[src/rtl/mem_arb_pkg.sv]
// Shared definitions for the memory port arbiter: state encoding and
// the owner-index width helper.
package mem_arb_pkg;

    localparam logic [1:0] ST_IDLE = 2'd0;
    localparam logic [1:0] ST_BUSY = 2'd1;
    localparam logic [1:0] ST_RESP = 2'd2;

    typedef enum logic [1:0] {
        S_IDLE = ST_IDLE,
        S_BUSY = ST_BUSY,
        S_RESP = ST_RESP
    } arb_state_e;

    // Width of a port index; never below one bit so a 1- or 2-port build still has a port.
    function automatic int owner_w(input int n);
        return (n <= 2) ? 1 : $clog2(n);
    endfunction

endpackage

[src/rtl/rr_pick.sv]
// Combinational round-robin picker: the first set request bit at or after
// ptr (wrapping modulo NUM_PORTS) wins.
module rr_pick
    import mem_arb_pkg::*;
#(
    parameter int NUM_PORTS = 2,
    parameter int OW        = owner_w(NUM_PORTS)
) (
    input  logic [NUM_PORTS-1:0] req,
    input  logic [OW-1:0]        ptr,
    output logic [OW-1:0]        winner,
    output logic                 valid
);

    logic [NUM_PORTS-1:0][OW-1:0] cand;

    // Candidate index for each search offset, wrapped into 0..NUM_PORTS-1.
    always_comb begin
        for (int k = 0; k < NUM_PORTS; k++) begin
            if (int'(ptr) + k >= NUM_PORTS)
                cand[k] = OW'(int'(ptr) + k - NUM_PORTS);
            else
                cand[k] = OW'(int'(ptr) + k);
        end
    end

    // Scan farthest offset first so the nearest requester overrides it.
    always_comb begin
        winner = '0;
        valid  = 1'b0;
        for (int k = NUM_PORTS - 1; k >= 0; k--) begin
            if (req[cand[k]]) begin
                winner = cand[k];
                valid  = 1'b1;
            end
        end
    end

endmodule

[src/rtl/mem_port_arbiter.sv]
// Shares one memory port among NUM_PORTS requesters. A winner's request
// is latched and held downstream until mem_ready, then the read data is
// returned with a one-cycle m_done pulse to that requester.
module mem_port_arbiter
    import mem_arb_pkg::*;
#(
    parameter int NUM_PORTS = 2,
    parameter int ADDR_W    = 32,
    parameter int DATA_W    = 32,
    localparam int OW       = owner_w(NUM_PORTS),
    localparam int BE_W     = DATA_W / 8
) (
    input  logic                        clk,
    input  logic                        rst_n,
    input  logic [NUM_PORTS-1:0]        m_req,
    input  logic [NUM_PORTS*ADDR_W-1:0] m_addr,
    input  logic [NUM_PORTS*DATA_W-1:0] m_wdata,
    input  logic [NUM_PORTS*BE_W-1:0]   m_be,
    input  logic [NUM_PORTS-1:0]        m_we,
    output logic [NUM_PORTS-1:0]        m_done,
    output logic [DATA_W-1:0]           m_rdata,
    output logic                        mem_req,
    output logic [ADDR_W-1:0]           mem_addr,
    output logic [DATA_W-1:0]           mem_wdata,
    output logic [BE_W-1:0]             mem_be,
    output logic                        mem_we,
    input  logic                        mem_ready,
    input  logic [DATA_W-1:0]           mem_rdata,
    output logic [OW-1:0]               owner
);

    arb_state_e state;
    logic [OW-1:0] rr_ptr;
    logic [OW-1:0] win;
    logic [OW-1:0] win_next;
    logic          win_vld;
    logic [NUM_PORTS-1:0] own_oh;

    // Per-port views of the flattened request buses.
    logic [NUM_PORTS-1:0][ADDR_W-1:0] addr_v;
    logic [NUM_PORTS-1:0][DATA_W-1:0] wdata_v;
    logic [NUM_PORTS-1:0][BE_W-1:0]   be_v;

    assign addr_v  = m_addr;
    assign wdata_v = m_wdata;
    assign be_v    = m_be;

    rr_pick #(
        .NUM_PORTS(NUM_PORTS),
        .OW       (OW)
    ) u_pick (
        .req   (m_req),
        .ptr   (rr_ptr),
        .winner(win),
        .valid (win_vld)
    );

    assign win_next = (win == OW'(NUM_PORTS - 1)) ? '0 : win + OW'(1);
    assign own_oh   = {{(NUM_PORTS-1){1'b0}}, 1'b1} << owner;

    // Arbitration FSM with the request latch, response register and rr pointer.
    always_ff @(posedge clk) begin
        if (!rst_n) begin
            state     <= S_IDLE;
            rr_ptr    <= '0;
            owner     <= '0;
            mem_req   <= 1'b0;
            mem_addr  <= '0;
            mem_wdata <= '0;
            mem_be    <= '0;
            mem_we    <= 1'b0;
            m_done    <= '0;
            m_rdata   <= '0;
        end else begin
            m_done <= '0;
            case (state)
                S_IDLE: begin
                    if (win_vld) begin
                        mem_addr  <= addr_v[win];
                        mem_wdata <= wdata_v[win];
                        mem_be    <= be_v[win];
                        mem_we    <= m_we[win];
                        owner     <= win;
                        rr_ptr    <= win_next;
                        mem_req   <= 1'b1;
                        state     <= S_BUSY;
                    end
                end
                S_BUSY: begin
                    // Writes also capture mem_rdata; the requester ignores it.
                    if (mem_ready) begin
                        m_rdata <= mem_rdata;
                        mem_req <= 1'b0;
                        m_done  <= own_oh;
                        state   <= S_RESP;
                    end
                end
                S_RESP: begin
                    state <= S_IDLE;
                end
                default: begin
                    state   <= S_IDLE;
                    mem_req <= 1'b0;
                end
            endcase
        end
    end

endmodule

[config.mk]
export PLATFORM = ihp-sg13g2
export DESIGN_NAME = mem_port_arbiter
export DESIGN_NICKNAME = d
export VERILOG_FILES = /design/src/rtl/mem_arb_pkg.sv /design/src/rtl/rr_pick.sv /design/src/rtl/mem_port_arbiter.sv
export SDC_FILE = /design/constraint.sdc
export NUM_CORES = 1
export LEC_CHECK = 0
export CAP_MARGIN = 5
export CORE_MARGIN = 22
export CORE_UTILIZATION = 65
export DETAILED_ROUTE_END_ITERATION = 16
export DONT_BUFFER_PORTS = 1
export PLACE_DENSITY = 0.84
export SYNTH_ARGS = -nofsm -noshare
export SYNTH_HDL_FRONTEND = slang
export SYNTH_SLANG_ARGS = --single-unit
[constraint.sdc]
create_clock -name clk -period 1.6 [get_ports clk]
set_input_delay 0.24 -clock clk [delete_from_list [all_inputs] [get_ports clk]]
set_output_delay 0.24 -clock clk [all_outputs]
set_load 0.02 [all_outputs]
==> impl.org, run 1 <==
** Floorplanning
- The die is 161 um wide.
- For this design the top-level I/O count stands at 280.
- Across the placement rows, the number of tap cells is 0.
- The floorplan step defined a die boundary enclosing 26000 um2.
- In this run the vertical extent of the chip is 161 um.
- Row generation in the floorplan step produced 30 rows.
- The floorplan step defined a core boundary enclosing 13200 um2.
- Initial Util :: 67.5%

** Run status
- The run finished, with violations left.
- The final reports fail on fanout limit.

** Power and ir drop
- For this design the ratio of total power to cell area is 573 nW/um2.
- In this run the static leakage power is 239 nW.
- Peak supply drop :: 8330 uV

** Timing
- Fmax :: 0.784 GHz
- The worst path in the final design needs a cycle of 1.28 ns, including I/O delays and setup.
- The number of hold-slack violations in the final timing report is 0.
- Max-slew violation count :: 0
- The number of max-fanout violations in the final report was 1.
- For the final database, setup skew stands at 0.00399 ns.
- Slew of the pin with the lowest slew margin :: 0.240 ns
- Setup repair after global routing left no endpoint under its margin.
- Measured against its own limit, the worst slew margin works out to 90.4%.
- Setup violations, final :: 0
- Summed over all failing endpoints, the final setup total negative slack is 0 ns.
- In the post-route analysis, the smallest setup slack over all paths is 0.324 ns.
- The worst path uses 79.7% of the clock period.

** Clocking
- Hold buffer count at cts :: 6
- CTS built an H-tree with a depth of 4.
- In this run the deepest clock path goes through 2 buffers.
- After clock tree synthesis, the clock-pin slew on the worst setup and hold paths is 0.04 ns.
- Clock root buffer :: sg13g2_buf_4
- Count of cells resized by post-cts repair :: 0
- The tree built by TritonCTS fans out to 108 sinks.
- Number of post-CTS setup repair buffers :: 0
- TritonCTS built the clock tree.
- The number of clock buffers added by TritonCTS is 17.
- For the worst-skew pair, the clock arrives at the later sink with an insertion delay of 0.33 ns.

** Cells and area
- Synth-to-Final Area Change :: 16.4%
- Area of all sequential standard cells :: 5290 um2
- The library cell used most frequently in the layout, excluding fill and tap cells, is sg13g2_nand2_1.
- Fill cells in the final layout number 528.
- In the layout the commonest cells are sg13g2_nand2_1 (135), sg13g2_dfrbpq_1 (108), sg13g2_tiehi (108).
- Multi-input gate area in the final layout :: 2830 um2
- After the flow finishes, the layout carries non-filler instances totaling 663.
- Post-layout net count :: 836
- Ant diodes :: 0
- Share of final-layout standard cells stronger than drive strength 1 :: 4.52%

** GRT
- Wire length of the first global-routing pass :: 31.5 mm
- The initial antenna violation count is 0.
- GR Util All Layers :: 11.2%
- Summed over all layers, the global routing overflow is 0.
- Entering global routing, the biggest net connects 17 pins.
- Via count of the first global-routing pass :: 3860

** Worst setup path
- Cell chain of the critical path :: nor2_2, and3_1, buf_2, buf_1, a22oi_1, a21oi_1
- On the critical path the largest part of the delay comes from simple AND/OR/NAND/NOR gates.
- Crit-path max FO :: 8
- Crit path buffers/inverters :: 2
- Setup Crit Path Kind :: reg -> reg
- Data on the critical path arrives at its endpoint at 1.47 ns.
- Required time of the critical path :: 1.80 ns
- The worst setup path is captured at a flop.
- For this run, the slowest stage of the critical path takes 0.27 ns.
- For flop-to-flop paths, the worst setup slack is 0.32 ns.
- Counting cells, the worst reg-to-reg path comes to 6.
- Kind of start point of the critical path :: flop
- RR Endpoint :: mem_wdata[0]
- Critical-path cell with the highest stage delay :: sg13g2_and3_1
- The worst register-to-register path begins at state[1].

** Routing
- After detailed routing, the average wire length per cell comes to 34.9 um.
- Router iterations before antenna repair :: 5
- DRT Metal2 WL :: 12.0 mm
- Using the TritonRoute via totals, the vias-per-cell ratio works out to 6.39.
- Number of design rule violations left after detail routing :: 0
- Across all layers, the routed design uses 4235 vias.
- First-iteration detailed-routing DRC count :: 318
- Metal3 wire length :: 9.74 mm
- Wires add up to 23.1 mm.
- The count of nets left with antenna violations once routing finished came out at 0.
- The routed design uses 1.37 mm of Metal4 wire.

** Synthesis
- Of the total synthesized cell area, the portion taken by XOR and XNOR cells is 0%.
- After synthesis the cells add up to 8930 um2.
- Yosys Warn Count :: 1
- The synthesized netlist devotes 12.4% of its cell area to simple gates.
- Synthesis produced a netlist whose cell count is 476.
- Largest area contributor in the netlist :: sg13g2_dfrbpq_1
- Area share of the leading cell type in the synthesized netlist :: 59.3%
- Combinational family with the most area after synthesis :: compound AO/OA/AOI/OAI gates
- The synthesized netlist devotes 19.3% of its cell area to compound gates.
- The average instance in the mapped netlist occupies 18.8 um2.
- Leading cell types by total area after synthesis :: sg13g2_dfrbpq_1 (59%), sg13g2_nand2_1 (11%), sg13g2_a21oi_1 (11%)
- Sequential element share of the synthesized area :: 59.3%
- Mux cell area share after synthesis :: 0%
- Number of flip-flops and latches in the synthesized netlist :: 108
- In this run, distinct cell masters in the synthesized netlist total 20.

** Placed design
- Before CTS, the worst setup slack after placement is 0.340 ns.
- Number of placed instances with taps included :: 607
- At the end of routability-driven placement, the weighted congestion stood at 0.668.
- Post-detail-place hpwl :: 18.8 mm
- Input/output buffers :: 0

** Hold path
- Worst hold stages :: 2
- Hold-critical path endpoint :: m_rdata[4]
- In this run the most critical hold path is launched from mem_rdata[4].
- In this run the worst hold path is classified as in -> reg.

** Job
- Number of maximum-capacitance violations :: 0
metal layers:
metal	global-route usage, %	part of all wire [%]	vias to the layer above
Metal3	16.5	42	199
Metal5	0	0.14	-
Metal1	-	-	2017
Metal2	29.7	52	2012
Metal4	0.229	5.9	7
logic make-up after synthesis:
kind of cell | Yosys count
AOI/OAI and AO/OA | 176
and+or+nand+nor | 148
DFF | 108
buffers and inverters | 43
other | 1
stage by stage:
stage / power (mW) / cell area, um2 / hold slack [ns] / utilization, %
6_report: 5.96 / 10400 / 0.0184 / 78.6
5_1_grt: 6.12 / 10400 / -0.00117 / 78.6
4_1_cts: 5.92 / 9920 / 0.0000520 / 75.0
3_5_place_dp: 4.55 / 9410 / 0.324 / 71.1
3_3_place_gp: 4.53 / 9410 / 0.309 / 71.1
2_1_floorplan: 4.50 / 9700 / 0.292 / -
registers in the layout, indices dropped and copies added, names as in the netlist:
register,flops
rr_ptr,1
mem_addr,32
mem_wdata,32
m_done,2
m_rdata,32
mem_req,1
owner,1
mem_be,4
mem_we,1
state,2
layout make-up:
class / instances / area share (%)
tie cells: 108 / 7.54
multi-input cells: 324 / 27.2
repair buffers: 101 / 10.3
inverters: 1 / 0.0698
clock buffers: 17 / 3.77
clock inverters: 4 / 0.210
flip-flops and latches: 108 / 50.9
power breakdown:
| group | switching [mW] | total (mW) | internal, mW |
|---|---|---|---|
| Sequential | 0.213 | 4.11 | 3.90 |
| Combinational | 0.284 | 0.472 | 0.188 |
| Clock | 0.612 | 1.37 | 0.761 |
synth_stat cells:
| library cell | instances |
|---|---|
| sg13g2_nand2_1 | 135 |
| sg13g2_dfrbpq_1 | 108 |
| sg13g2_a21oi_1 | 105 |
| sg13g2_a22oi_1 | 69 |
| sg13g2_buf_8 | 17 |
| sg13g2_buf_1 | 11 |
| sg13g2_buf_4 | 7 |
| sg13g2_buf_16 | 4 |
| sg13g2_buf_2 | 3 |
| sg13g2_nor2_1 | 3 |
| sg13g2_and2_1 | 2 |
| sg13g2_and3_1 | 2 |
| sg13g2_nand2b_1 | 2 |
| sg13g2_o21ai_1 | 2 |
| sg13g2_inv_2 | 1 |
| sg13g2_nand2_2 | 1 |
| sg13g2_nor2_2 | 1 |
| sg13g2_nor2b_2 | 1 |
| sg13g2_nor3_1 | 1 |
| sg13g2_tiehi | 1 |
how the worst max path moves through the flow:
stage	slack (ns)	from	depth (start not counted)	end
after floorplan	0.75	m_req[0]	6	mem_addr[11]
after global placement	0.41	state[1]	6	mem_wdata[0]
after detailed placement	0.34	state[1]	6	mem_wdata[0]
after CTS	0.33	state[1]	6	mem_wdata[0]
after global routing	0.26	state[1]	6	mem_wdata[0]
final	0.32	state[1]	6	mem_wdata[0]
Power figures use the tool's default switching activity.
==> inputs of run 2 (changes only) <==
--- a/config.mk
+++ b/config.mk
@@ -7,10 +7,10 @@
 export LEC_CHECK = 0
 export CAP_MARGIN = 5
 export CORE_MARGIN = 22
-export CORE_UTILIZATION = 65
+export CORE_UTILIZATION = 61
 export DETAILED_ROUTE_END_ITERATION = 16
 export DONT_BUFFER_PORTS = 1
-export PLACE_DENSITY = 0.84
+export PLACE_DENSITY = 0.79
 export SYNTH_ARGS = -nofsm -noshare
 export SYNTH_HDL_FRONTEND = slang
 export SYNTH_SLANG_ARGS = --single-unit
==> constraint.sdc (replaced) <==
create_clock -name clk -period 1.2 [get_ports clk]
set_input_delay 0.18 -clock clk [delete_from_list [all_inputs] [get_ports clk]]
set_output_delay 0.18 -clock clk [all_outputs]
set_load 0.02 [all_outputs]
==> impl.org, run 2 (synthesis results as in run 1) <==
** Cells and area
- Ant diodes :: 0 (unchanged)
- Utilization of the core after routing :: 87.9% (+9.3 points)
- Relative to the synthesized area, the layout overhead comes to 39.0%.
- Registers with the most flip-flops :: m_rdata: 32 flops, mem_addr: 32 flops, mem_wdata: 32 flops
- Post-layout net count :: 948 (+13%)
- The post-layout instance count excluding filler cells is 775 (+17%).
- The proportion of layout cells with a drive suffix above 1 is 6.71% (+2.2 points).
- The top cell types in the final layout, fill and taps aside, are sg13g2_dlygate4sd3_1 (139), sg13g2_nand2_1 (135), sg13g2_dfrbpq_1 (108), sg13g2_tiehi (108), sg13g2_a21oi_1 (105).
- Most common cell after layout, fill and taps aside :: sg13g2_dlygate4sd3_1

** Timing
- Count of endpoints failing hold in the final timing report :: 0 (unchanged)
- Fmax :: 0.860 GHz (+9.7%)
- The post-route worst setup slack was 0.0367 ns (-0.288 ns).
- The setup skew after layout is 0.00464 ns (+0.000648 ns).
- Setup violations, final :: 0 (unchanged)
- The final count of pins violating max slew came to 0 (unchanged).
- Worst Hold Slack :: 0.00423 ns (-0.0142 ns)
- The final critical-path share of the clock period came to 96.9% (+17 points).
- The worst-margin pin slew was 0.239 ns (-0.000472 ns).
- Pins over their fanout limit :: 1 (unchanged)
- Shortest clock period the worst path allows after layout :: 1.16 ns (-0.112 ns)
- Relative slew slack :: 90.5% (about the same)

** Job
- Number of maximum-capacitance violations :: 0 (unchanged)

** Worst setup path
- The critical path is of the reg -> reg type.
- Crit-path max FO :: 6 (-2)
- The worst setup path is launched from a flop.
- The longest individual stage delay on the worst path is 0.20 ns (-0.07 ns).
- The cell that appears most often on the critical path is sg13g2_buf_1.
- The worst setup path is captured at a flop.
- The slowest stage of the critical path belongs to the cell sg13g2_dfrbpq_1.
- Cell chain of the critical path :: nor2_2, o21ai_1, buf_1, buf_1, a22oi_1, a21oi_1
- The critical path data required time came to 1.42 ns (-0.38 ns).
- The data arrival time of the critical path is 1.38 ns (-0.09 ns).

** Floorplanning
- Die extent in y :: 165 um (+2.3%)
- The standard cell core area was 14100 um2 (+6.7%).
- # IOs :: 280 (unchanged)
- Cell row count :: 31 (+3.3%)
- The overall die width is 165 um (+2.3%).
- The die area came to 27200 um2 (+4.7%).
- The tap cell instance count came to 0 (unchanged).
- The initial standard-cell utilization of the core is 63.2% (-4.3 points).

** GRT
- GR Util All Layers :: 14.4% (+3.2 points)
- Via count of the first global-routing pass :: 4782 (+24%)
- Wire length of the first global-routing pass :: 41.5 mm (+32%)
- Initial antenna violation count :: 0 (unchanged)
- Total gr overflow :: 0 (unchanged)
- The largest net degree at the start of global routing came to 17 (unchanged).

** Routing
- Average detailed-routed wire length per instance :: 41.8 um (+20%)
- Avg Vias per Cell :: 6.93 (+8.6%)
- The violation count after the first detailed-routing iteration came to 563 (+77%).
- Number of design rule violations left after detail routing :: 0 (unchanged)
- Vias after detailed routing :: 5374 (+27%)
- The total detailed-routing wirelength came to 32.4 mm (+40%).
- The number of nets still failing antenna checks after routing came to 0 (unchanged).
- The first-pass detailed-route iteration total is 5 (unchanged).

** Placed design
- The count of input and output buffers was 0 (unchanged).
- Number of placed instances with taps included :: 615 (+1.3%)
- The final weighted congestion of routability-driven global placement came to 0.609 (-8.9%).
- Post-detail-place hpwl :: 18.9 mm (+0.64%)
- Worst-case setup slack after placement :: 0.0641 ns (-0.276 ns)

** Power and ir drop
- Peak supply drop :: 10500 uV (+26%)
- The total power divided by cell area is 685 nW/um2 (+19%).
- The leakage dissipation was 231 nW (-3.3%).
- Total chip power :: 8.49 mW (+43%)

** Clocking
- The tree is rooted in a sg13g2_buf_4.
- Clock tree buffer depth :: 2 (unchanged)
- Number of clock buffers inserted by TritonCTS :: 17 (unchanged)
- Clock tree from TritonCTS :: built
- The CTS H-tree depth was 4 (unchanged).
- The total setup buffers inserted after CTS is 0 (unchanged).
- Clock insertion delay at the later pin of the skew report :: 0.35 ns (+0.02 ns)
- Clock-pin slew reported for the worst setup and hold paths after clock tree synthesis :: 0.04 ns (about the same)
- The clock sink count is 108 (unchanged).

** Hold path
- Hold/Removal Path Class :: in -> reg

** Run status
- The run finished, with violations left.
- Violations in the final reports :: fanout limit
-- run 2: cell count changes in the layout (fill, tap and decap cells not counted), sizes merged --
cell         before  now
buf              83   91
dlygate4sd3      35  139
-- run 2: area by class of cell --
class | count | area (um2)
Sequential cell | 108 | 5290
Inverter | 1 | 7.26
Clock buffer | 17 | 392
Tie cell | 108 | 784
Timing Repair Buffer | 213 | 3080
Multi-Input combinational cell | 324 | 2830
Clock inverter | 4 | 21.8
Fill cell | 387 | 1710
-- run 2: layer usage --
layer   vias up  GRT usage (%)  routed length (um)
Metal1     2247              -                   -
Metal2     2560           39.9               15500
Metal3      550           19.1               12700
Metal4       17           1.35                4170
Metal5        -              0                  65
-- run 2: per-stage QoR --
step / setup TNS [ns] / cell area [um2]
floorplan: 0 / 9700
CTS: 0 / 12200
finish: 0 / 12400
global route: -0.0814 / 12400
detailed placement: 0 / 9710
global placement: 0 / 9710
-- run 2: worst max-delay path: cells and delay by family (launching register included) --
kind / cells / cell delay, ns
compound gates: 3 / 0.40
buf+inv: 2 / 0.35
flops: 1 / 0.20
simple gates: 1 / 0.09
-- run 2: final timing paths --
kind / startpoint / endpoint / slack, ns / cells after the start
max: state[1] / mem_addr[23] / 0.04 / 6
min: m_addr[24] / mem_addr[24] / 0.004 / 2
max reg2reg: state[1] / mem_addr[23] / 0.04 / 6
min reg2reg: rr_ptr / rr_ptr / 0.34 / 2
-- run 2: report_power, final --
part	switching [mW]	total (mW)	internal [mW]
clock	0.929	1.95	1.02
sequential	0.305	5.50	5.19
combinational	0.523	1.05	0.522
total	1.76	8.49	6.73
-- run 2: timing repair --
| action | in CTS | in global routing |
|---|---|---|
| resized for setup | 0 | 7 |
| hold endpoints to repair | 103 | 11 |
| endpoints found under the setup margin | 0 | 19 |
| hold buffers | 128 | 11 |
==> inputs of run 3 (changes only) <==
--- a/config.mk
+++ b/config.mk
@@ -10,6 +10,7 @@
 export CORE_UTILIZATION = 61
 export DETAILED_ROUTE_END_ITERATION = 16
 export DONT_BUFFER_PORTS = 1
+export MAX_ROUTING_LAYER = Metal4
 export PLACE_DENSITY = 0.79
 export SYNTH_ARGS = -nofsm -noshare
 export SYNTH_HDL_FRONTEND = slang
==> impl.org, run 3 (synthesis results as in run 1) <==
** Routing
- Final Routed Wirelength :: 31.0 mm (-4.3%)
- Post-route ant nets :: 0 (unchanged)
- The detail-routed net length per standard cell was 40.1 um (-4.1%).
- Vias after detailed routing :: 5244 (-2.4%)
- Number of design rule violations left after detail routing :: 0 (unchanged)
- The first-pass detailed-route iteration total came to 4 (-1).
- The routed via count divided by cell count was 6.78 (-2.2%).
- DRT Metal2 WL :: 15.0 mm (-3.3%)
- The total length of routed Metal4 wires is 3.98 mm (-4.6%).
- Metal3 wire length :: 12.0 mm (-5.0%)
- First-iteration detailed-routing DRC count :: 542 (-3.7%)

** Timing
- Max-slew violation count :: 0 (unchanged)
- The worst-margin pin slew was 0.228 ns (-0.0112 ns).
- Count of endpoints failing hold in the final timing report :: 0 (unchanged)
- The clock period minus final worst setup slack came to 1.19 ns (+0.0224 ns).
- The final critical-path share of the clock period was 98.8% (+1.9 points).
- Worst Hold Slack :: 0.0171 ns (+0.0128 ns)
- Fmax :: 0.843 GHz (-1.9%)
- Setup violations, final :: 0 (unchanged)
- Layout Skew :: 0.00388 ns (-0.000763 ns)
- Pins over their fanout limit :: 1 (unchanged)
- The post-route worst setup slack is 0.0143 ns (-0.0224 ns).
- Relative slew slack :: 90.9% (+0.45 points)

** Floorplanning
- Cell row count :: 31 (unchanged)
- Initial Util :: 63.2% (unchanged)
- Total number of tap cells :: 0 (unchanged)
- The overall die width was 165 um (unchanged).
- The I/O pin count was 280 (unchanged).
- Die extent in y :: 165 um (unchanged)
- The die area was 27200 um2 (unchanged).
- Area inside the core boundary :: 14100 um2 (unchanged)

** GRT
- The initial antenna violation count came to 0 (unchanged).
- GR Layer Usage Metal2 :: 39.4% (-0.50 points)
- The Metal4 track demand over resource was 1.40% (+0.051 points).
- Highest-utilization routing layer at the global route stage :: Metal2
- Via count of the first global-routing pass :: 4827 (+0.94%)
- The global-route Metal3 utilization is 19.4% (+0.30 points).
- The global-route total usage across every layer came to 20.0% (+5.6 points).
- Wire length of the first global-routing pass :: 41.6 mm (+0.21%)
- The largest net degree at the start of global routing is 17 (unchanged).
- The global route total overflow was 0 (unchanged).

** Clocking
- The clock transition at the register clock pins on the worst setup and hold paths after CTS came to 0.04 ns (about the same).
- The clock buffer count from CTS is 17 (unchanged).
- Clock insertion delay at the later pin of the skew report :: 0.34 ns (about the same)
- The clock sink count is 108 (unchanged).
- Clock tree from TritonCTS :: built
- The total setup buffers inserted after CTS is 0 (unchanged).
- Clock tree buffer depth :: 2 (unchanged)
- Total number of H-tree levels :: 4 (unchanged)
- Clock root buffer :: sg13g2_buf_4

** Worst setup path
- In this run the critical register-to-register path is launched from state[1].
- Start point of the critical path :: state[1]
- The critical path is of the reg -> reg type.
- Cell chain of the critical path :: nor2_2, and3_2, buf_8, buf_1, nand2_1, a21oi_1
- Required time of the critical path :: 1.39 ns (-0.03 ns)
- The critical path buffer and inverter count is 2 (unchanged).
- Signal arrival time at the worst endpoint :: 1.38 ns (about the same)
- Kind of start point of the critical path :: flop
- The longest individual stage delay on the worst path is 0.21 ns (about the same).
- Among all stages on the critical path, the largest delay is contributed by sg13g2_and3_2.
- Crit. End Element :: flop
- The kind of cell with the highest combined delay along the critical path is simple AND/OR/NAND/NOR gates.
- The maximum fanout along the worst path came to 7 (+1).

** Placed design
- Input/output buffers :: 0 (unchanged)
- The final weighted congestion of routability-driven global placement is 0.766 (+26%).
- Post-detail-place hpwl :: 18.9 mm (unchanged)
- Number of placed instances with taps included :: 615 (unchanged)
- The worst-case setup slack after placement was 0.0641 ns (unchanged).

** Cells and area
- The final cell utilization of the core came to 87.6% (-0.23 points).
- Ant diodes :: 0 (unchanged)
- Fill cell instance count of the final layout :: 392 (+1.3%)
- Registers with the most flip-flops :: m_rdata: 32 flops, mem_addr: 32 flops, mem_wdata: 32 flops
- Most common cell after layout, fill and taps aside :: sg13g2_dlygate4sd3_1
- Share of final-layout standard cells stronger than drive strength 1 :: 6.73% (+0.017 points)
- The net count of the finished layout was 946 (-0.21%).
- Relative to the synthesized area, the layout overhead comes to 38.6%.
- Highest-count cells in the layout ignoring fill and taps :: sg13g2_dlygate4sd3_1 (137), sg13g2_nand2_1 (135), sg13g2_dfrbpq_1 (108), sg13g2_tiehi (108), sg13g2_a21oi_1 (105)
- The post-layout instance count excluding filler cells is 773 (-0.26%).

** Hold path
- In this run the most critical hold path is launched from m_addr[7].
- The path class of the tightest hold or removal check is in -> reg.

** Power and ir drop
- Leakage component of the power :: 233 nW (+0.51%)
- Total chip power :: 8.41 mW (-0.92%)
- Pwr/cell area :: 680 nW/um2 (-0.66%)
- Peak supply drop :: 11900 uV (+13%)

** Run status
- The flow ran to the end, but the final reports show violations.
- The final reports fail on fanout limit.

** Job
- Number of maximum-capacitance violations :: 0 (unchanged)
-- run 3: what timing repair did --
item,4_1_cts,5_1_grt
hold buffers,128,9
setup endpoints to repair,0,18
resized for setup,0,7
hold endpoints to repair,103,9
-- run 3: layout make-up --
type / instances / area (um2) / share of cell area (%)
inverters: 1 / 7.26 / 0.0587
flip-flops and latches: 108 / 5290 / 42.8
clock buffers: 17 / 392 / 3.17
tie cells: 108 / 784 / 6.34
clock inverters: 4 / 21.8 / 0.176
repair buffers: 211 / 3050 / 24.6
multi-input cells: 324 / 2830 / 22.9
-- run 3: final timing paths --
kind	end	slack (ns)	cells after the start
worst max-delay path	mem_wdata[22]	0.01	6
worst max register to register	mem_wdata[22]	0.01	6
worst min-delay path	mem_addr[7]	0.02	2
worst min register to register	rr_ptr	0.34	2
-- run 3: per-layer routing --
metal	vias up	part of all wire, %
Metal2	2477	48
Metal1	2251	-
Metal4	0	13
Metal5	-	0
Metal3	516	39
-- run 3: power by group --
part	total, mW	internal [mW]	switching, mW
registers	5.49	5.19	0.295
logic	1.02	0.518	0.503
clock network	1.90	1.02	0.884
total	8.41	6.73	1.68
-- run 3: stage by stage --
step	TNS, ns	cell area [um2]
after floorplan	0	9700
after global placement	0	9710
after detailed placement	0	9710
after CTS	0	12200
after global routing	-0.221	12400
final	0	12400
